File: src/rtl/rs_ssc_dsd_pkg.sv
// Shared constants, FSM state type and GF(2^8) constant-multiply helpers
// for the SSC-DSD Reed-Solomon encoder.
package rs_ssc_dsd_pkg;

    // Low byte of the primitive polynomial x^8+x^6+x^4+x^3+x^2+x+1 (0x15F)
    localparam logic [7:0] GF_POLY    = 8'h5F;

    localparam int N_DATA_SYM = 36;
    localparam int N_CHK_SYM  = 3;
    localparam int SYM_W      = 8;
    localparam int DATA_W     = N_DATA_SYM * SYM_W;                 // 288
    localparam int CW_W       = (N_DATA_SYM + N_CHK_SYM) * SYM_W;   // 312

    // Largest alpha exponent ever requested: a^(2K) with K up to 36
    localparam int MAX_ALPHA_POW = 128;

    typedef enum logic [1:0] {
        IDLE = 2'd0,
        ENC  = 2'd1,
        OUT  = 2'd2
    } enc_state_t;

    // Single multiply by alpha: shift left, fold the overflow bit back in.
    function automatic logic [SYM_W-1:0] gf_mul_alpha(input logic [SYM_W-1:0] sym);
        logic [SYM_W-1:0] res;
        res = {sym[SYM_W-2:0], 1'b0};
        if (sym[SYM_W-1]) begin
            res = res ^ GF_POLY;
        end
        return res;
    endfunction

    // Multiply by a^k. k is always an elaboration-time constant at the call
    // sites, so this collapses to a fixed XOR network.
    function automatic logic [SYM_W-1:0] gf_mul_alpha_pow(input logic [SYM_W-1:0] sym,
                                                          input int               k);
        logic [SYM_W-1:0] res;
        res = sym;
        for (int n = 0; n < MAX_ALPHA_POW; n++) begin
            if (n < k) begin
                res = gf_mul_alpha(res);
            end
        end
        return res;
    endfunction

endpackage

File: src/rtl/rs_ssc_dsd_encoder_fold.sv
// One Horner step: folds K data symbols into the three check accumulators.
// Symbol j of the group sits at syms_i[(K-j)*8-1 -: 8], i.e. the lowest
// symbol index of the group is in the most significant byte.
module rs_ssc_dsd_fold
    import rs_ssc_dsd_pkg::*;
#(
    parameter int K = 4
) (
    input  logic [K*SYM_W-1:0] syms_i,
    input  logic [SYM_W-1:0]   acc0_i,
    input  logic [SYM_W-1:0]   acc1_i,
    input  logic [SYM_W-1:0]   acc2_i,
    output logic [SYM_W-1:0]   acc0_o,
    output logic [SYM_W-1:0]   acc1_o,
    output logic [SYM_W-1:0]   acc2_o
);

    logic [SYM_W-1:0] sym_w  [K];
    logic [SYM_W-1:0] term1_w[K];
    logic [SYM_W-1:0] term2_w[K];

    // Per-symbol weighting: a^j for P1 and a^(2j) for P2
    genvar gi;
    generate
        for (gi = 0; gi < K; gi++) begin : g_term
            assign sym_w[gi]   = syms_i[(K-gi)*SYM_W-1 -: SYM_W];
            assign term1_w[gi] = gf_mul_alpha_pow(sym_w[gi], gi);
            assign term2_w[gi] = gf_mul_alpha_pow(sym_w[gi], 2 * gi);
        end
    endgenerate

    // Shift the running sums by a^K / a^(2K) and add this group's terms
    always_comb begin
        acc0_o = acc0_i;
        acc1_o = gf_mul_alpha_pow(acc1_i, K);
        acc2_o = gf_mul_alpha_pow(acc2_i, 2 * K);
        for (int j = 0; j < K; j++) begin
            acc0_o = acc0_o ^ sym_w[j];
            acc1_o = acc1_o ^ term1_w[j];
            acc2_o = acc2_o ^ term2_w[j];
        end
    end

endmodule

File: src/rtl/rs_ssc_dsd_encoder.sv
// Iterative systematic RS encoder producing the 39-symbol SSC-DSD codeword.
// Accepts one data word, folds SYMS_PER_CYCLE symbols per cycle from the
// highest group down to group 0, then holds the codeword until accepted.
module rs_ssc_dsd_encoder
    import rs_ssc_dsd_pkg::*;
#(
    parameter int SYMS_PER_CYCLE = 4   // must divide 36
) (
    input  logic              clk,
    input  logic              rst_n,
    input  logic              in_valid,
    output logic              in_ready,
    input  logic [DATA_W-1:0] data_in,
    output logic              out_valid,
    input  logic              out_ready,
    output logic [CW_W-1:0]   codeword_out
);

    localparam int K     = SYMS_PER_CYCLE;
    localparam int NG    = N_DATA_SYM / K;
    localparam int GRP_W = (NG > 1) ? $clog2(NG) : 1;
    localparam int GRP_BITS = K * SYM_W;

    enc_state_t        state_q;
    logic [DATA_W-1:0] data_q;
    logic [GRP_W-1:0]  grp_q;
    logic [SYM_W-1:0]  acc0_q, acc1_q, acc2_q;
    logic [SYM_W-1:0]  acc0_d, acc1_d, acc2_d;
    logic              in_ready_q;
    logic              out_valid_q;
    logic [CW_W-1:0]   cw_q;

    logic [GRP_BITS-1:0] grp_bank_w[NG];
    logic [GRP_BITS-1:0] grp_syms_w;

    // Slice the latched word into groups; group g holds symbols g*K..g*K+K-1
    genvar gi;
    generate
        for (gi = 0; gi < NG; gi++) begin : g_bank
            assign grp_bank_w[gi] = data_q[DATA_W-1-gi*GRP_BITS -: GRP_BITS];
        end
    endgenerate

    // Select the group being folded this cycle
    always_comb begin
        grp_syms_w = grp_bank_w[grp_q];
    end

    rs_ssc_dsd_fold #(
        .K (K)
    ) u_fold (
        .syms_i (grp_syms_w),
        .acc0_i (acc0_q),
        .acc1_i (acc1_q),
        .acc2_i (acc2_q),
        .acc0_o (acc0_d),
        .acc1_o (acc1_d),
        .acc2_o (acc2_d)
    );

    // Control FSM with registered handshake outputs and codeword register
    always_ff @(posedge clk or negedge rst_n) begin
        if (!rst_n) begin
            state_q     <= IDLE;
            data_q      <= '0;
            grp_q       <= '0;
            acc0_q      <= '0;
            acc1_q      <= '0;
            acc2_q      <= '0;
            in_ready_q  <= 1'b1;
            out_valid_q <= 1'b0;
            cw_q        <= '0;
        end else begin
            case (state_q)
                IDLE: begin
                    if (in_valid) begin
                        data_q     <= data_in;
                        acc0_q     <= '0;
                        acc1_q     <= '0;
                        acc2_q     <= '0;
                        grp_q      <= GRP_W'(NG - 1);
                        in_ready_q <= 1'b0;
                        state_q    <= ENC;
                    end
                end
                ENC: begin
                    acc0_q <= acc0_d;
                    acc1_q <= acc1_d;
                    acc2_q <= acc2_d;
                    if (grp_q == '0) begin
                        // Last group: publish straight from the fold outputs
                        cw_q        <= {data_q, acc0_d, acc1_d, acc2_d};
                        out_valid_q <= 1'b1;
                        state_q     <= OUT;
                    end else begin
                        grp_q <= grp_q - 1'b1;
                    end
                end
                OUT: begin
                    if (out_ready) begin
                        out_valid_q <= 1'b0;
                        in_ready_q  <= 1'b1;
                        state_q     <= IDLE;
                    end
                end
                default: begin
                    out_valid_q <= 1'b0;
                    in_ready_q  <= 1'b1;
                    state_q     <= IDLE;
                end
            endcase
        end
    end

    assign in_ready     = in_ready_q;
    assign out_valid    = out_valid_q;
    assign codeword_out = cw_q;

endmodule

File: config.mk
export PLATFORM = ihp-sg13g2
export DESIGN_NAME = rs_ssc_dsd_encoder
export DESIGN_NICKNAME = d
export VERILOG_FILES = /design/src/rtl/rs_ssc_dsd_pkg.sv /design/src/rtl/rs_ssc_dsd_encoder_fold.sv /design/src/rtl/rs_ssc_dsd_encoder.sv
export SDC_FILE = /design/constraint.sdc
export NUM_CORES = 1
export LEC_CHECK = 0
export ABC_AREA = 1
export ABC_CLOCK_PERIOD_IN_PS = 2400
export BUFFER_PORTS_ARGS = -buffer_cell sg13g2_buf_1
export CORE_MARGIN = 30
export CORE_UTILIZATION = 56
export DETAILED_ROUTE_END_ITERATION = 6
export MAX_ROUTING_LAYER = Metal4
export PLACE_DENSITY_LB_ADDON = 0.1
export SLEW_MARGIN = 20
export SYNTH_ARGS = -nofsm -noshare
export SYNTH_HDL_FRONTEND = slang
export SYNTH_SLANG_ARGS = --single-unit
File: constraint.sdc
create_clock -name clk -period 2.4 [get_ports clk]
set_clock_uncertainty 0.05 [all_clocks]
set_input_delay 0.24 -clock clk [delete_from_list [all_inputs] [get_ports clk]]
set_output_delay 0.24 -clock clk [all_outputs]
set_load 0.03 [all_outputs]
File: ihp-sg13g2_excerpts/config.mk
# From ihp-sg13g2/config.mk (excerpt)
# The design's config.mk overrides what is set with ?=.
export DONT_USE_CELLS += \
sg13g2_lgcp_1 \
sg13g2_sighold \
sg13g2_slgcp_1 \
sg13g2_dfrbp_2
export CORE_MARGIN ?= 17.5
export PLACE_DENSITY ?= 0.65
export MIN_ROUTING_LAYER    ?= Metal2
export MAX_ROUTING_LAYER    ?= Metal5
File: ihp-sg13g2_excerpts/tech.lef
# From ihp-sg13g2/lef/sg13g2_tech.lef (excerpt)
LAYER Metal1
  TYPE ROUTING ;
  DIRECTION HORIZONTAL ;
  PITCH 0.42 ;
  WIDTH 0.16 ;
END Metal1
LAYER Metal2
  TYPE ROUTING ;
  DIRECTION VERTICAL ;
  PITCH 0.48 ;
  WIDTH 0.20 ;
END Metal2
LAYER Metal3
  TYPE ROUTING ;
  DIRECTION HORIZONTAL ;
  PITCH 0.42 ;
  WIDTH 0.20 ;
END Metal3
LAYER Metal4
  TYPE ROUTING ;
  DIRECTION VERTICAL ;
  PITCH 0.48 ;
  WIDTH 0.20 ;
END Metal4
LAYER Metal5
  TYPE ROUTING ;
  DIRECTION HORIZONTAL ;
  PITCH 0.42 ;
  WIDTH 0.20 ;
END Metal5
# From ihp-sg13g2/lef/sg13g2_stdcell.lef (excerpt)
SITE CoreSite
  CLASS CORE ;
  SIZE 0.48 BY 3.78 ;
END CoreSite
File: ihp-sg13g2_excerpts/setRC.tcl
# From ihp-sg13g2/setRC.tcl (excerpt)
# kohm/um and pF/um, for estimates until the routed wires are extracted.
set_layer_rc -layer Metal2 -resistance 2.53519E-03 -capacitance 1.69121E-04
set_layer_rc -layer Metal3 -resistance 1.54329E-03 -capacitance 1.82832E-04
set_layer_rc -layer Metal4 -resistance 6.31424E-04 -capacitance 1.66454E-04
set_layer_rc -layer Metal5 -resistance 6.84051E-04 -capacitance 8.57431E-05
set_wire_rc -signal -resistance 2.07259E-03 -capacitance 1.73072E-04
set_wire_rc -clock -resistance 2.48603E-03 -capacitance 1.44812E-04
File: ihp-sg13g2_excerpts/cells.lib
/* Excerpt of the cell library that the flow read, with its values unchanged. Cells: for some kinds
   of gate, the type with the most total area after synthesis (run 1). It also covers part of the
   worst setup path after synthesis (run 1). Delay tables are given for some arcs of that path. Of
   an arc's conditions, only those that set its delay on the path are kept. Everything else is left
   out. */
/* ihp-sg13g2/lib/sg13g2_stdcell_typ_1p20V_25C.lib */
library (sg13g2_stdcell_typ_1p20V_25C) {
  delay_model : table_lookup;
  capacitive_load_unit (1,pf);
  leakage_power_unit : "1pW";
  time_unit : "1ns";
  voltage_unit : "1V";
  input_threshold_pct_fall : 50;
  input_threshold_pct_rise : 50;
  nom_temperature : 25;
  nom_voltage : 1.2;
  output_threshold_pct_fall : 50;
  output_threshold_pct_rise : 50;
  slew_lower_threshold_pct_fall : 20;
  slew_lower_threshold_pct_rise : 20;
  slew_upper_threshold_pct_fall : 80;
  slew_upper_threshold_pct_rise : 80;
  operating_conditions (sg13g2_stdcell_typ_1p20V_25C) {
    process : 1;
    temperature : 25;
    voltage : 1.2;
  }
  lu_table_template (TIMING_DELAY_7x7ds1) {
    variable_1 : input_net_transition;
    variable_2 : total_output_net_capacitance;
  }
  cell (sg13g2_a21oi_1) {
    area : 9.072;
    cell_leakage_power : 114.477;
    pin (Y) {
      direction : "output";
      function : "!((A1*A2)+B1)";
      max_capacitance : 0.3;
    }
    pin (A1) {
      direction : "input";
      capacitance : 0.00301392;
      rise_capacitance : 0.00298592;
      fall_capacitance : 0.00304192;
    }
    pin (A2) {
      direction : "input";
      capacitance : 0.00304949;
      rise_capacitance : 0.00309582;
      fall_capacitance : 0.00300316;
    }
    pin (B1) {
      direction : "input";
      capacitance : 0.00287829;
      rise_capacitance : 0.0029488;
      fall_capacitance : 0.00280779;
    }
  }
  cell (sg13g2_buf_8) {
    area : 23.5872;
    pin (X) {
      direction : "output";
      function : "A";
      max_capacitance : 2.4;
      timing () {
        related_pin : "A";
        timing_sense : positive_unate;
        timing_type : combinational;
        cell_fall (TIMING_DELAY_7x7ds1) {
          index_1 ("0.0186, 0.0966, 0.174, 0.3294, 0.6408, 1.263, 2.5074");
          index_2 ("0.001, 0.1872, 0.312, 0.5184, 0.864, 1.44, 2.4");
          values ( \
            "0.0630408, 0.128584, 0.164302, 0.222447, 0.319423, 0.480942, 0.749679", \
            "0.100198, 0.166951, 0.202729, 0.260967, 0.357986, 0.519298, 0.787991", \
            "0.124937, 0.193854, 0.229647, 0.287936, 0.384826, 0.546217, 0.814808", \
            "0.160674, 0.234479, 0.270332, 0.328381, 0.425315, 0.58644, 0.855168", \
            "0.209615, 0.292884, 0.329405, 0.386781, 0.483137, 0.643491, 0.912004", \
            "0.270826, 0.368124, 0.405768, 0.465241, 0.5607, 0.720198, 0.98756", \
            "0.347584, 0.465706, 0.509064, 0.569767, 0.666411, 0.82741, 1.09411" \
          );
        }
      }
    }
    pin (A) {
      direction : "input";
      capacitance : 0.00856578;
      rise_capacitance : 0.00870885;
      fall_capacitance : 0.00842272;
    }
  }
  cell (sg13g2_dfrbpq_1) {
    area : 48.9888;
    cell_leakage_power : 510.516;
    pin (Q) {
      direction : "output";
      function : "IQ";
      max_capacitance : 0.3;
    }
    pin (CLK) {
      direction : "input";
      capacitance : 0.00276968;
      rise_capacitance : 0.00296935;
      fall_capacitance : 0.00253673;
    }
    pin (D) {
      direction : "input";
      capacitance : 0.00141962;
      rise_capacitance : 0.00140953;
      fall_capacitance : 0.00142972;
    }
    pin (RESET_B) {
      direction : "input";
      capacitance : 0.00508666;
      rise_capacitance : 0.00509659;
      fall_capacitance : 0.00507838;
    }
    ff (IQ,IQN) {
      clear : "RESET_B'";
      clocked_on : "CLK";
      next_state : "D";
    }
  }
  cell (sg13g2_nand2_1) {
    area : 7.2576;
    cell_leakage_power : 81.2456;
    pin (Y) {
      direction : "output";
      function : "!(A*B)";
      max_capacitance : 0.3;
    }
    pin (A) {
      direction : "input";
      capacitance : 0.00288593;
      rise_capacitance : 0.00292764;
      fall_capacitance : 0.00284422;
    }
    pin (B) {
      direction : "input";
      capacitance : 0.00297812;
      rise_capacitance : 0.00309603;
      fall_capacitance : 0.0028602;
    }
  }
  cell (sg13g2_o21ai_1) {
    area : 9.072;
    cell_leakage_power : 126.64;
    pin (Y) {
      direction : "output";
      function : "!((A1+A2)*B1)";
      max_capacitance : 0.3;
    }
    pin (A1) {
      direction : "input";
      capacitance : 0.00337155;
      rise_capacitance : 0.00346418;
      fall_capacitance : 0.00327892;
    }
    pin (A2) {
      direction : "input";
      capacitance : 0.0033406;
      rise_capacitance : 0.00352754;
      fall_capacitance : 0.00315366;
    }
    pin (B1) {
      direction : "input";
      capacitance : 0.00320963;
      rise_capacitance : 0.00329962;
      fall_capacitance : 0.00311964;
    }
  }
  cell (sg13g2_xor2_1) {
    area : 14.5152;
    pin (X) {
      direction : "output";
      function : "(A^B)";
      max_capacitance : 0.3;
      timing () {
        related_pin : "A";
        timing_sense : positive_unate;
        timing_type : combinational;
        when : "!B";
        cell_fall (TIMING_DELAY_7x7ds1) {
          index_1 ("0.0186, 0.0966, 0.174, 0.3294, 0.6408, 1.263, 2.5074");
          index_2 ("0.001, 0.0234, 0.039, 0.0648, 0.108, 0.18, 0.3");
          values ( \
            "0.0876569, 0.14919, 0.184604, 0.242274, 0.338195, 0.498148, 0.764441", \
            "0.116582, 0.179129, 0.214719, 0.272396, 0.368409, 0.528318, 0.794548", \
            "0.136023, 0.200303, 0.236138, 0.293985, 0.390034, 0.549977, 0.81617", \
            "0.163493, 0.231387, 0.267732, 0.325972, 0.422253, 0.582286, 0.848592", \
            "0.200369, 0.275194, 0.312101, 0.370525, 0.467085, 0.627113, 0.893646", \
            "0.24492, 0.331652, 0.371307, 0.431074, 0.527331, 0.686868, 0.953072", \
            "0.297372, 0.403567, 0.447461, 0.510673, 0.610219, 0.771022, 1.03849" \
          );
        }
      }
    }
    pin (A) {
      direction : "input";
      capacitance : 0.00574527;
      rise_capacitance : 0.00581365;
      fall_capacitance : 0.00567688;
    }
    pin (B) {
      direction : "input";
      capacitance : 0.00513561;
      rise_capacitance : 0.00521677;
      fall_capacitance : 0.00505445;
    }
  }
}
==> After elaboration in Yosys (flattened, before gate mapping) <==
Index checks and enable logic that the tools add are counted.
{ "classes": {"add_sub_neg": 1, "order_cmp": 1, "n_eq_ne": 6, "mux": 44, "bitwise": 39, "n_reduce_logical": 10} }
{ "ops": {"columns": ["cell", "n"], "rows": [
  ["$mux 7", 24],
  ["$not 6->6", 24],
  ["$bmux 32 s4", 1],
  ["$xor 8x8->8", 12],
  ["$mux 32", 2],
  ["$pmux 8 s2", 3],
  ["$reduce_and 3->1", 4],
  ["$mux 4", 2],
  ["$mux 8", 1],
  ["$ne 2x2->1 const B", 4],
  ["$pmux 4 s2", 1],
  ["$mux 2", 3],
  ["$pmux 1 s3", 2],
  ["$pmux 2 s3", 1],
  ["$reduce_and 2->1", 3],
  ["$ge 5x5->1 const B", 1],
  ["$not 4->5", 1],
  ["$logic_not 4->1", 1],
  ["$mux 1", 4],
  ["$sub 4x1->4 const B", 1],
  ["$eq 2x1->1 const B", 1],
  ["$eq 2x2->1 const B", 1],
  ["$logic_not 2->1", 1],
  ["$not 1->1", 2],
  ["$reduce_bool 2->1", 1]
]} }
{ "totals": {"ff_bits": 632, "in_bits": 292, "output_inout_bits": 314, "wordCells": 110} }

==> Logic depth before layout (Yosys ltp) <==
Gate-level depths: netlist (run 1).
{ "depth": {"word_depth": 21, "ltp_mapped": 23, "depth_no_buf": 21} }

==> By module <==
From an unflattened synthesis (run 1), not the netlist that was laid out.
{ "unflattened": {"hier_cells": 3264, "area_unflattened_um2": 55611.4} }
{ "modules_own_cells": {"columns": ["mod", "n_inst", "cells_each", "area_each_um2", "seq_area_each_um2"], "rows": [
  ["rs_ssc_dsd_encoder", 1, 3006, 52597.6, 30960.9],
  ["rs_ssc_dsd_fold", 1, 258, 3013.7, 0.0]
]} }

==> Least setup slack after synthesis (run 1) <==
OpenSTA, ideal clock, no wires.
{ "synth_timing": {"path_type": "reg-to-reg", "from": "register grp_q[2]", "to": "register acc2_q[2]", "setup_time_ps": 120, "t_arrival_ps": 1608, "required_ps": 2230, "slack_ps": 622, "path_stages_with_launch": 19, "path_buffers": 8, "period_less_slack_ps": 1778, "cell_sequence": "dfrbpq_1 > buf_16 > buf_16 > buf_16 > buf_16 > buf_16 > buf_8 > buf_8 > o21ai_1 > nand3_1 > nand3_1 > o21ai_1 > buf_1 > xor2_1 > xnor2_1 > xnor2_1 > nand2b_1 > nand3_1 > nand2_1"} }
{ "synth_via": {"elab_chain_cells": 14, "word_cells_on_any_way": 33, "cone_classes": "mux: 16; bitwise: 17"} }
{ "synth_lines": {"columns": ["element", "line_no", "source"], "rows": [
  ["start, declared", "rs_ssc_dsd_encoder.sv:26", "logic [GRP_W-1:0] grp_q;"],
  ["start signal, assigned", "rs_ssc_dsd_encoder.sv:81", "grp_q <= GRP_W'(NG - 1);"],
  ["start signal, assigned", "rs_ssc_dsd_encoder.sv:96", "grp_q <= grp_q - 1'b1;"],
  ["$not 4->5 (not written as such) *", "rs_ssc_dsd_encoder.sv:46", "grp_syms_w = grp_bank_w[grp_q];"],
  ["$bmux 32 s4 *", "rs_ssc_dsd_encoder.sv:46", null],
  ["$mux 32 (not written as such) * (2 in a row)", "rs_ssc_dsd_encoder.sv:46", null],
  ["$mux 7 or $not 6->6 (tied branches)", null, null],
  ["$not 6->6 (no source line) or $mux 7 (tied branches)", null, null],
  ["$mux 7 or $not 6->6 (tied branches) (2 in a row)", null, null],
  ["$not 6->6 (no source line) or $mux 7 (tied branches)", null, null],
  ["$mux 7 or $not 6->6 (tied branches)", null, null],
  ["$not 6->6 (no source line) or $mux 7 (tied branches)", null, null],
  ["$mux 7", "rs_ssc_dsd_pkg.sv:27", "if (sym[SYM_W-1]) begin"],
  ["$xor 8x8->8 *", "rs_ssc_dsd_encoder_fold.sv:40", "acc2_o = acc2_o ^ term2_w[j];"],
  ["$pmux 8 s2 *", "rs_ssc_dsd_encoder.sv:74", "case (state_q)"],
  ["end signal, assigned", "rs_ssc_dsd_encoder.sv:69", "acc2_q <= '0;"],
  ["end signal, assigned", "rs_ssc_dsd_encoder.sv:80", "acc2_q <= '0;"],
  ["end signal, assigned", "rs_ssc_dsd_encoder.sv:89", "acc2_q <= acc2_d;"],
  ["end, declared", "rs_ssc_dsd_encoder.sv:27", "logic [SYM_W-1:0] acc0_q, acc1_q, acc2_q;"]
]} }
Mark *: on every way between the ends. The rest lies on a longest branch, timed or not. The select of a mux whose other input is x is not followed.
A chain may end at the register's enable or synchronous reset.

==> Worst setup path after layout (run 1) <==
{ "layout_timing": {"from": "register grp_q[2]", "to": "register acc1_q[5]"} }
{ "layout_via": {"elab_chain_cells": 11, "word_cells_on_any_way": 18, "cone_classes": "mux: 10; bitwise: 8"} }
{ "layout_lines": {"columns": ["element", "line_no", "source"], "rows": [
  ["$not 4->5 (not written as such) *", "rs_ssc_dsd_encoder.sv:46", null],
  ["$bmux 32 s4 *", "rs_ssc_dsd_encoder.sv:46", null],
  ["$mux 32 (not written as such) * (2 in a row)", "rs_ssc_dsd_encoder.sv:46", null],
  ["$not 6->6 (no source line)", null, null],
  ["$mux 7", "rs_ssc_dsd_pkg.sv:27", null],
  ["$not 6->6 (no source line)", null, null],
  ["$mux 7 (2 in a row)", "rs_ssc_dsd_pkg.sv:27", null],
  ["$xor 8x8->8 *", "rs_ssc_dsd_encoder_fold.sv:39", "acc1_o = acc1_o ^ term1_w[j];"],
  ["$pmux 8 s2 *", "rs_ssc_dsd_encoder.sv:74", null],
  ["end signal, assigned", "rs_ssc_dsd_encoder.sv:68", "acc1_q <= '0;"],
  ["end signal, assigned", "rs_ssc_dsd_encoder.sv:79", "acc1_q <= '0;"],
  ["end signal, assigned", "rs_ssc_dsd_encoder.sv:88", "acc1_q <= acc1_d;"],
  ["end, declared", "rs_ssc_dsd_encoder.sv:27", null]
]} }
Marks and branches as above.

==> Use of the excerpt's cells after synthesis (run 1) <==
{ "synth_cells_by_type": {"columns": ["cell", "n", "total_area_um2"], "rows": [
  ["dfrbpq_1", 632, 30960.9],
  ["nand2_1", 488, 3541.7],
  ["o21ai_1", 357, 3238.7],
  ["a21oi_1", 335, 3039.1],
  ["buf_8", 25, 589.7],
  ["xor2_1", 22, 319.3],
  ["other types (25)", 1139, 11069.1],
  ["all cells", 2998, 52758.6]
]} }

==> Worst setup path after synthesis (run 1), arc by arc <==
OpenSTA, ideal clock, no wires.
{ "synth_launch": {"path_type": "reg-to-reg", "launch_clock_arrival_ns": 0.0000} }
{ "synth_arcs": {"columns": ["cell", "pins", "edges", "in_slew_ns", "fanout", "load_pF", "cell_delay_ns"], "rows": [
  ["dfrbpq_1", "CLK->Q", "rise->fall", 0.0000, 1, 0.0168, 0.1839],
  ["buf_16", "A->X", "fall->fall", 0.0597, 2, 0.0388, 0.0894],
  ["buf_16", "A->X", "fall->fall", 0.0246, 10, 0.0600, 0.0765],
  ["buf_16", "A->X", "fall->fall", 0.0273, 10, 0.0427, 0.0747],
  ["buf_16", "A->X", "fall->fall", 0.0242, 10, 0.0565, 0.0757],
  ["buf_16", "A->X", "fall->fall", 0.0266, 10, 0.0447, 0.0747],
  ["buf_8", "A->X", "fall->fall", 0.0246, 10, 0.0360, 0.0782],
  ["buf_8", "A->X", "fall->fall", 0.0291, 10, 0.0321, 0.0790],
  ["o21ai_1", "A1->Y", "fall->rise", 0.0278, 1, 0.0031, 0.0851],
  ["nand3_1", "B->Y", "rise->fall", 0.0701, 1, 0.0028, 0.0821],
  ["nand3_1", "A->Y", "fall->rise", 0.0571, 1, 0.0033, 0.0448],
  ["o21ai_1", "B1->Y", "rise->fall", 0.0406, 1, 0.0022, 0.0419],
  ["buf_1", "A->X", "fall->fall", 0.0368, 3, 0.0163, 0.0984],
  ["xor2_1", "A->X", "fall->fall", 0.0594, 1, 0.0056, 0.1155],
  ["xnor2_1", "A->Y", "fall->rise", 0.0813, 2, 0.0102, 0.1324],
  ["xnor2_1", "B->Y", "rise->rise", 0.1321, 1, 0.0031, 0.1167],
  ["nand2b_1", "B->Y", "rise->fall", 0.0750, 2, 0.0057, 0.0763],
  ["nand3_1", "A->Y", "fall->rise", 0.0524, 1, 0.0029, 0.0421],
  ["nand2_1", "A->Y", "rise->fall", 0.0470, 1, 0.0014, 0.0404]
]} }
{ "synth_path_end": {"t_arrival_ns": 1.6078, "required_ns": 2.2298, "slack_ns": 0.6220} }

==> results of run 1 <==
## how the worst max path moves through the flow
stage,start,to,slack [ns],cells past startpoint
after floorplan,grp_q[2],acc2_q[2],0.62,18
after global placement,grp_q[2],codeword_out[17],-0.06,14
after detailed placement,grp_q[2],codeword_out[17],-0.07,14
after CTS,grp_q[2],codeword_out[17],0.04,14
after global routing,grp_q[0],acc2_q[4],0.003,17
final,grp_q[2],acc1_q[5],0.10,14
## power by group through the flow
stage / combinational (mW) / sequential, mW / clock (mW)
after floorplan: 12.1 / 25.3 / 0
after detailed placement: 20.6 / 23.8 / 0
after CTS: 21.0 / 23.8 / 8.96
final: 21.4 / 23.8 / 9.00
after global placement: 20.3 / 23.7 / 0
after global routing: 23.2 / 24.1 / 9.32
## worst max-delay path, cell delays in order (launching register included)
cell and delay (ns):
dfrbpq_2 0.22, buf_2 0.12, buf_2 0.12, buf_1 0.15
buf_1 0.14, o21ai_1 0.14, nand3_1 0.10, nand3_1 0.07
nand2_2 0.15, xnor2_1 0.25, nand2_1 0.09, nand2_1 0.11
xnor2_1 0.12, xnor2_1 0.23, o21ai_1 0.09
## flip-flops by register name, summed over array words and instances, names as in the netlist
| name | count |
|---|---|
| in_ready | 1 |
| data_q | 288 |
| out_valid | 1 |
| codeword_out | 312 |
| grp_q | 4 |
| acc1_q | 8 |
| acc2_q | 8 |
| state_q | 2 |
| acc0_q | 8 |
## area by class of cell
cell class	count	area share (%)
Sequential cell	632	46.8
Multi-Input combinational cell	1893	26.9
Timing Repair Buffer	1257	17.3
Clock buffer	97	6.65
Inverter	273	2.34
Antenna cell	1	0.00823
## cells in the mapped netlist, types with 2 or more instances
cell,count,share of area (%)
nor2_1,247,3.4
buf_8,25,1.1
nor2b_2,3,0.072
inv_2,3,0.041
nand2b_1,8,0.14
o21ai_1,357,6.1
nand2b_2,2,0.055
nor2b_1,10,0.17
a21oi_1,335,5.8
xor2_1,22,0.61
buf_2,40,0.69
inv_8,2,0.069
inv_1,267,2.8
nor2_2,3,0.062
dfrbpq_1,632,59
nand3_1,132,2.3
mux2_1,116,4.0
xnor2_1,117,3.2
a21oi_2,3,0.083
buf_1,108,1.5
a21o_1,2,0.048
nand2_1,488,6.7
buf_16,11,0.95
nand2_2,26,0.54
a22oi_1,15,0.31
buf_4,16,0.44
nor3_1,2,0.034
nand3b_1,3,0.072
## per-stage QoR
step	cell area (sq um)	hold WS, ns	std cells
after floorplan	52800	0.221	2998
after global placement	58000	0.230	3823
after detailed placement	58000	0.231	3823
after CTS	66100	0.000645	4146
after global routing	66200	0.000317	4153
final	66200	0.0453	4153
## layer usage
layer | share of wire [%] | wire (um)
Metal2 | 45 | 72900
Metal5 | 0 | 0
Metal4 | 5.9 | 9420
Metal3 | 49 | 78000
## cell families (layout without fill, tap and decap cells)
family / count (synthesis) / count (layout)
compound gates: 712 / 712
mux: 116 / 116
buf+inv: 473 / 1627
flops: 632 / 632
other cells: 0 / 1
simple gates: 926 / 926
xor+xnor: 139 / 139
## repair_timing
| action | CTS | global route |
|---|---|---|
| setup endpoints to repair | 4 | 27 |
| pin swaps | 1 | 4 |
| endpoints found under the hold margin | 226 | 3 |
| setup buffers | 0 | 3 |
| hold buffers | 226 | 3 |
| resized for setup | 2 | 8 |
==> metrics.txt, run 1 <==
Metal2 GRT Util 34.3%; die extent in x 367 um; CTS sink cnt 632; first-pass GRT wire length 224,000 um; Inserted Clock Buffers 96; CORE AREA 93,800 sq um; GRT Metal3 Usage 26.3%; H-tree levels 4; WL final 160,000 um; f_max 0.435 GHz; pre-CTS setup slack -0.0664 ns; WS Path Type reg2reg; Die ar. 135,000 sq um; routed vias 26,200; setup TNS 0 ns; largest family of logic cells by synthesized area simple AND/OR/NAND/NOR gates; Seq pwr share 44.0%; clock share of power 16.6%; pin count of the biggest net entering global routing 17; syn_area_per_cell 17.6 sq um; simple-gate share of the synthesized area 13.6%; leakage power 2240 nW; Mapped Area 52,800 sq um; Final Hold Fails 0; initial antenna violation count 1; status complete, but fails checks; I/O Buffers 605; vias in the first global route 26,200; hpwl dp 132,000 um; Psw 19.5 mW; critical path arrival 2.46 ns; Clock transition at path regs 0.02 ns; max cap viols 0; Worst R2R Start grp_q[2]; violated checks fanout limit; FF-to-FF setup slack 0.10 ns; final setup violation count 0; commonest cells after routing, fill and taps aside 967 x buf_1, 630 x dfrbpq_1, 486 x nand2_1, 357 x o21ai_1, 335 x a21oi_1; Clk Tree Root Cell buf_16; Tcrit/Tclk final 95.7%; ANT nets after route 0; vias per std cell 6.32; Worst R2R End acc1_q[5]; Hold WC Path Type in2reg; Routed WL per cell 38.6 um; total I/O pin count 606; switching share of total power 36.0%; mux contribution to synthesized area 3.99%; compound-cell area share of the yosys netlist 12.3%; FF/Latch Area 31,000 sq um; final worst slack 0.104 ns; Final nets 4,445; Seq/Total Area, Yosys 58.7%; Period minus WS final 2.30 ns; yosys warns 1; hold endpoint data_q[185]; Hold Startpoint data_in[185]; DRC viols 0; Mapped Nets 3,290; row count 81; nature of the critical path endpoint flip-flop; startpoint types flip-flop; crit path max fanout 8; drt pass-1 iters 5; Internal Pwr Total 34.7 mW; CTS max path bufs 3; Most Crowded Layer GR Metal2; R2R depth 14; Power Total 54.2 mW; fin. max-slew vios 0; Multi-input gate area 17,800 sq um; n_taps 0; commonest non-fill, non-tap cell in the layout buf_1; Gate power share 39.4%; Final Core Density 70.6%; Worst-Skew Late Latency 0.34 ns; Worst slew margin 86.3%; DR iter-0 viols 2,009; Remaining Overflow, GRT 0; initial cell density of the core 56.3%; share of cells above drive strength 1 4.94%; FF+latch count, synth 632; Max VDD drop 52.7 mV; Mapped Cells 2,998; GRT Util Overall 21.0%; Die Ht 367 um; Placer Congestion 0.790; worst slew pin tran 0.345 ns; CTS tree built; area delta synth->final 25.4%; Main synth FF type dfrbpq_1; xor/xnor share of the synthesized area 3.82%; max-fanout violation count 1; RSZ-0062 raised after global routing false; GR Util Metal4 0.933%; WP data required 2.56 ns; Fillers 4,125; unique cell type count in the Yosys netlist 31; pwr dens 819 nW/um^2; worst hold stages 3
Note: power is estimated with default switching activity, not from simulation.
==> run 2: changes to the inputs <==
--- a/config.mk
+++ b/config.mk
@@ -9,7 +9,8 @@
 export ABC_CLOCK_PERIOD_IN_PS = 2400
 export BUFFER_PORTS_ARGS = -buffer_cell sg13g2_buf_1
 export CORE_MARGIN = 30
-export CORE_UTILIZATION = 56
+export CORE_UTILIZATION = 57
+export CTS_BUF_LIST = sg13g2_buf_4
 export DETAILED_ROUTE_END_ITERATION = 6
 export MAX_ROUTING_LAYER = Metal4
 export PLACE_DENSITY_LB_ADDON = 0.1
==> run 2 against run 1 <==
The run still ends with fanout limit unresolved. Via count grew 3.7%. Final area fell by 1.6%. Non-clock buffer count grew 69. Utilization is 0.28 points higher. Register-to-register slack improved by 0.02 ns. Fmax grew 1.1%. Sequential power is essentially flat. Hold slack gained 0.13 ns. Flip-flop and latch count unchanged. Combinational power barely moved. Largest cell class unchanged. Highest routed layer unchanged.
==> metrics.txt, run 2 (synthesized netlist as in run 1, its figures left out) <==
f_max 0.440 GHz; final setup violation count 0; Clk Tree Root Cell buf_4; vias in the first global route 27,000; Largest register FFs 312; Die Ht 364 um; ANT nets after route 0; final non-filler cell total 4,318; initial cell density of the core 57.4%; Routed WL per cell 38.5 um; commonest cells after routing, fill and taps aside 980 x buf_1, 630 x dfrbpq_1, 488 x nand2_1, 357 x o21ai_1, 333 x a21oi_1; pin count of the biggest net entering global routing 17; leakage power 2130 nW; R2R depth 16; WS Path Type reg2reg; Gate power share 42.9%; Period minus WS final 2.27 ns; Placer Congestion 0.796; worst slew pin tran 0.385 ns; RSZ-0062 raised after global routing false; crit path max fanout 8; Inserted Clock Buffers 124; CORE AREA 91,900 sq um; CTS sink cnt 632; Worst R2R Start grp_q[2]; final worst slack 0.128 ns; WP data required 2.78 ns; share of cells above drive strength 1 5.77%; Clock transition at path regs 0.05 ns; DR iter-0 viols 2,155; status complete, but fails checks; WL final 166,000 um; Remaining Overflow, GRT 0; initial antenna violation count 1; violated checks fanout limit; die extent in x 364 um; Max VDD drop 34.0 mV; setup TNS 0 ns; row count 80; hpwl dp 133,000 um; hold endpoint data_q[22]; I/O Buffers 605; Final nets 4,542; Die ar. 133,000 sq um; Psw 19.0 mW; critical path arrival 2.65 ns; Hold Startpoint data_in[22]; GRT Util Overall 22.0%; switching share of total power 38.1%; vias per std cell 6.30; nature of the critical path endpoint flip-flop; CTS max path bufs 3; Internal Pwr Total 30.9 mW; clock share of power 9.4%; fin. max-slew vios 0; commonest non-fill, non-tap cell in the layout buf_1; Final Core Density 70.8%; placed insts 3,831; Final Hold Fails 0; Tcrit/Tclk final 94.7%; Power Total 49.9 mW; max cap viols 0; drt pass-1 iters 5; pre-CTS setup slack 0.0742 ns; Hold WC Path Type in2reg; Worst slew margin 84.6%; H-tree levels 4; pwr dens 766 nW/um^2; Fillers 4,054; max-fanout violation count 1; Seq pwr share 47.6%; CTS tree built; FF-to-FF setup slack 0.13 ns; total I/O pin count 606; startpoint types flip-flop; routed vias 27,200; first-pass GRT wire length 233,000 um; area delta synth->final 23.4%; DRC viols 0; Worst-Skew Late Latency 0.57 ns; worst hold stages 4; n_taps 0; Worst R2R End codeword_out[0]
==> run 2: cell types whose count changed in the layout (fill, tap and decap cells not counted), moves of 3 or more <==
cell / previous run / this run
buf_1: 967 / 980
buf_16: 97 / 1
buf_2: 49 / 44
buf_4: 4 / 134
dlygate4sd3_1: 229 / 290
inv_1: 267 / 314
inv_2: 3 / 17
inv_4: 0 / 3
==> run 2: metal layers <==
layer	GRT usage, %	wire [um]	vias up
Metal4	2.32	13300	0
Metal2	35.4	74000	13000
Metal1	-	-	12900
Metal5	-	0	-
Metal3	27.0	78800	1392
==> run 2: through the flow <==
step | hold slack (ns) | cell area (sq um)
floorplan | 0.221 | 52800
global placement | 0.230 | 58000
detailed placement | 0.233 | 58000
CTS | 0.116 | 65000
global route | 0.0909 | 65100
finish | 0.174 | 65100
==> run 2: area by class of cell <==
type / count / area (sq um) / share of cell area (%)
Antenna cell: 1 / 5.44 / 0.00836
Clock buffer: 129 / 1870 / 2.88
Clock inverter: 64 / 390 / 0.599
Inverter: 273 / 1550 / 2.38
Multi-Input combinational cell: 1893 / 17800 / 27.3
Sequential cell: 632 / 31000 / 47.6
Timing Repair Buffer: 1326 / 12500 / 19.2
==> run 2: critical path, cell delays in order, from the launching register on <==
cell      delay (ns)
dfrbpq_2        0.25
buf_2           0.15
buf_2           0.14
buf_1           0.12
a21oi_1         0.10
o21ai_1         0.07
nand3_1         0.06
nand3_1         0.22
o21ai_1         0.25
xnor2_1         0.18
xor2_1          0.16
inv_1           0.05
nand2_1         0.06
nand2_1         0.07
nand2_1         0.08
nand3_1         0.11
nand2_1         0.05
==> run 2: how the worst max path moves through the flow <==
| stage | end | startpoint | slack [ns] |
|---|---|---|---|
| floorplan | acc2_q[2] | grp_q[2] | 0.62 |
| global placement | acc2_q[4] | grp_q[2] | 0.08 |
| detailed placement | codeword_out[4] | grp_q[2] | 0.07 |
| CTS | codeword_out[4] | grp_q[2] | 0.05 |
| global route | codeword_out[4] | grp_q[2] | 0.002 |
| finish | codeword_out[0] | grp_q[2] | 0.13 |
==> run 2: power groups by stage <==
stage          Clock, mW  Sequential (mW)  Combinational, mW
2_1_floorplan          0             25.3               12.1
3_3_place_gp           0             23.7               20.2
3_5_place_dp           0             23.8               20.6
4_1_cts             4.61             23.6               20.9
5_1_grt             5.02             24.0               23.2
6_report            4.71             23.7               21.4
==> run 2: timing repair <==
| item | 4_1_cts | 5_1_grt |
|---|---|---|
| setup buffers | 0 | 3 |
| hold endpoints to repair | 291 | 0 |
| hold buffers | 290 | 0 |
| endpoints found under the setup margin | 0 | 31 |
| gates resized for setup | 0 | 6 |
==> run 3: changes to the inputs <==
==> constraint.sdc (replaced) <==
create_clock -name clk -period 2.4 [get_ports clk]
set_clock_uncertainty 0.05 [all_clocks]
set_input_delay 0.12 -clock clk [delete_from_list [all_inputs] [get_ports clk]]
set_output_delay 0.12 -clock clk [all_outputs]
set_load 0.03 [all_outputs]
==> run 3 against run 2 <==
The flow still finishes with violations (fanout limit). First-iteration DRC count is 12% higher. Non-clock buffer count is 89 higher. Global-route usage is 0.24 points lower. Fmax is 0.76% lower. Critical path type unchanged. Largest cell class unchanged. Highest routed layer unchanged.
==> metrics.txt, run 3 (synthesized netlist as in run 1, its figures left out) <==
ANT nets after route 0; worst-path cell chain buf_8, buf_2, buf_2, buf_1, o21ai_1, nand3_1, nand3_1, nand2_2, xor2_1, xnor2_1, xnor2_1, nand2_1, o21ai_1; Fillers 3,936; WS Path Type reg2reg; Tcrit/Tclk final 95.4%; startpoint types flip-flop; DR iter-0 viols 2,421; Ant. Diodes 0; fin. max-slew vios 0; die extent in x 364 um; commonest non-fill, non-tap cell in the layout buf_1; final setup violation count 0; crit path max fanout 8; DR WL Metal3 78,500 um; Remaining Overflow, GRT 0; final instance area 66,400 sq um; Worst-Skew Late Latency 0.57 ns; Critical path origin grp_q[2]; final non-filler cell total 4,404; pwr dens 756 nW/um^2; Largest register FFs 312; total I/O pin count 606; Critical Path Slowest Stage Cell dfrbpq_1; final worst slack 0.110 ns; worst hold stages 4; vias in the first global route 27,000; pin count of the biggest net entering global routing 17; Inserted Clock Buffers 126; Area after DPL 58,100 sq um; Die Ht 364 um; Placer Congestion 0.806; Max VDD drop 47.0 mV; share of cells above drive strength 1 5.63%; CP max stage delay 0.25 ns; DRC viols 0; critical path arrival 2.65 ns; Worst R2R End codeword_out[14]; area delta synth->final 25.8%; CORE AREA 91,900 sq um; commonest cells after routing, fill and taps aside 999 x buf_1, 631 x dfrbpq_1, 486 x nand2_1, 362 x dlygate4sd3_1, 357 x o21ai_1; Metal2 wire length 78,600 um; CTS tree built; Hold Startpoint data_in[40]; CTS sink cnt 632; pre-CTS setup slack 0.0369 ns; FF-to-FF setup slack 0.11 ns; Clock transition at path regs 0.05 ns; Die ar. 133,000 sq um; GRT Util Overall 21.8%; first-pass GRT wire length 232,000 um; Worst slew margin 81.7%; placed insts 3,843; Final nets 4,633; status complete, but fails checks; max-fanout violation count 1; Routed WL per cell 39.0 um; f_max 0.437 GHz; worst path buffer plus inverter count 4; crit-path leading delay family XOR/XNOR gates; H-tree levels 4; hold endpoint data_q[40]; Period minus WS final 2.29 ns; row count 80; R2R depth 13; n_taps 0; Clk Tree Root Cell buf_4; RSZ-0062 raised after global routing true; initial cell density of the core 57.4%; initial antenna violation count 0; drt pass-1 iters 5; worst slew pin tran 0.460 ns; vias per std cell 6.39; Worst R2R Start grp_q[2]; leakage power 2080 nW; routed vias 28,100; WP data required 2.76 ns; I/O Buffers 605; violated checks fanout limit; nature of the critical path endpoint flip-flop; Hold WC Path Type in2reg; Final Hold Fails 0; Routed Metal4 length 14,500 um; final hold slack 0.0624 ns; hpwl dp 131,000 um; max cap viols 0; CTS max path bufs 3; WL final 172,000 um
-- run 3: cell types whose count changed in the layout (fill, tap and decap cells not counted), sizes merged --
cell	delta
inv	-2
antennanp	-1
buf	+17
dlygate4sd3	+72
-- run 3: tightest hold or removal path: cells and delay by family --
family          cells  cell delay, ns
compound gates      1            0.04
buf+inv             2            0.46
simple gates        1            0.04
-- run 3: final cells by class --
class	instances	area [sq um]	share of cell area, %
clock inverters	62	376	0.566
flip-flops and latches	632	31000	46.6
clock buffers	129	1870	2.82
multi-input cells	1893	17800	26.8
repair buffers	1415	13800	20.8
inverters	273	1550	2.33
-- run 3: per-stage QoR --
stage | util [%] | setup TNS (ns) | total power, mW
final | 72.3 | 0 | 50.2
after global routing | 72.3 | -0.173 | 52.7
after CTS | 70.9 | 0 | 49.2
after detailed placement | 63.3 | 0 | 44.4
after global placement | 63.3 | 0 | 43.9
after floorplan | - | 0 | 37.3
-- run 3: repair_timing --
item	in CTS	in global routing
hold buffers	293	69
endpoints found under the setup margin	0	33
gates resized for setup	0	7
endpoints found under the hold margin	294	69
setup buffers	0	8
-- run 3: routing by layer --
layer / vias to the layer above / GRT usage, % / part of all wire (%)
Metal3: 1572 / 26.6 / 46
Metal2: 13500 / 36.0 / 46
Metal1: 13000 / - / -
Metal5: - / - / 0
Metal4: 0 / 1.51 / 8.4
-- run 3: worst max-delay path by stage --
stage,endpoint,slack (ns),cells after the start
after CTS,acc2_q[7],0.01,16
final,codeword_out[14],0.11,13
after detailed placement,codeword_out[7],0.04,16
after global routing,codeword_out[14],-0.06,13
after global placement,codeword_out[4],0.05,18
after floorplan,acc2_q[2],0.62,18
-- run 3: where the power goes --
group          internal, mW  switching (mW)  total (mW)
Combinational          7.37            14.3        21.7
Sequential             21.6            2.20        23.8
Clock                  2.07            2.67        4.74
Total                  31.0            19.2        50.2
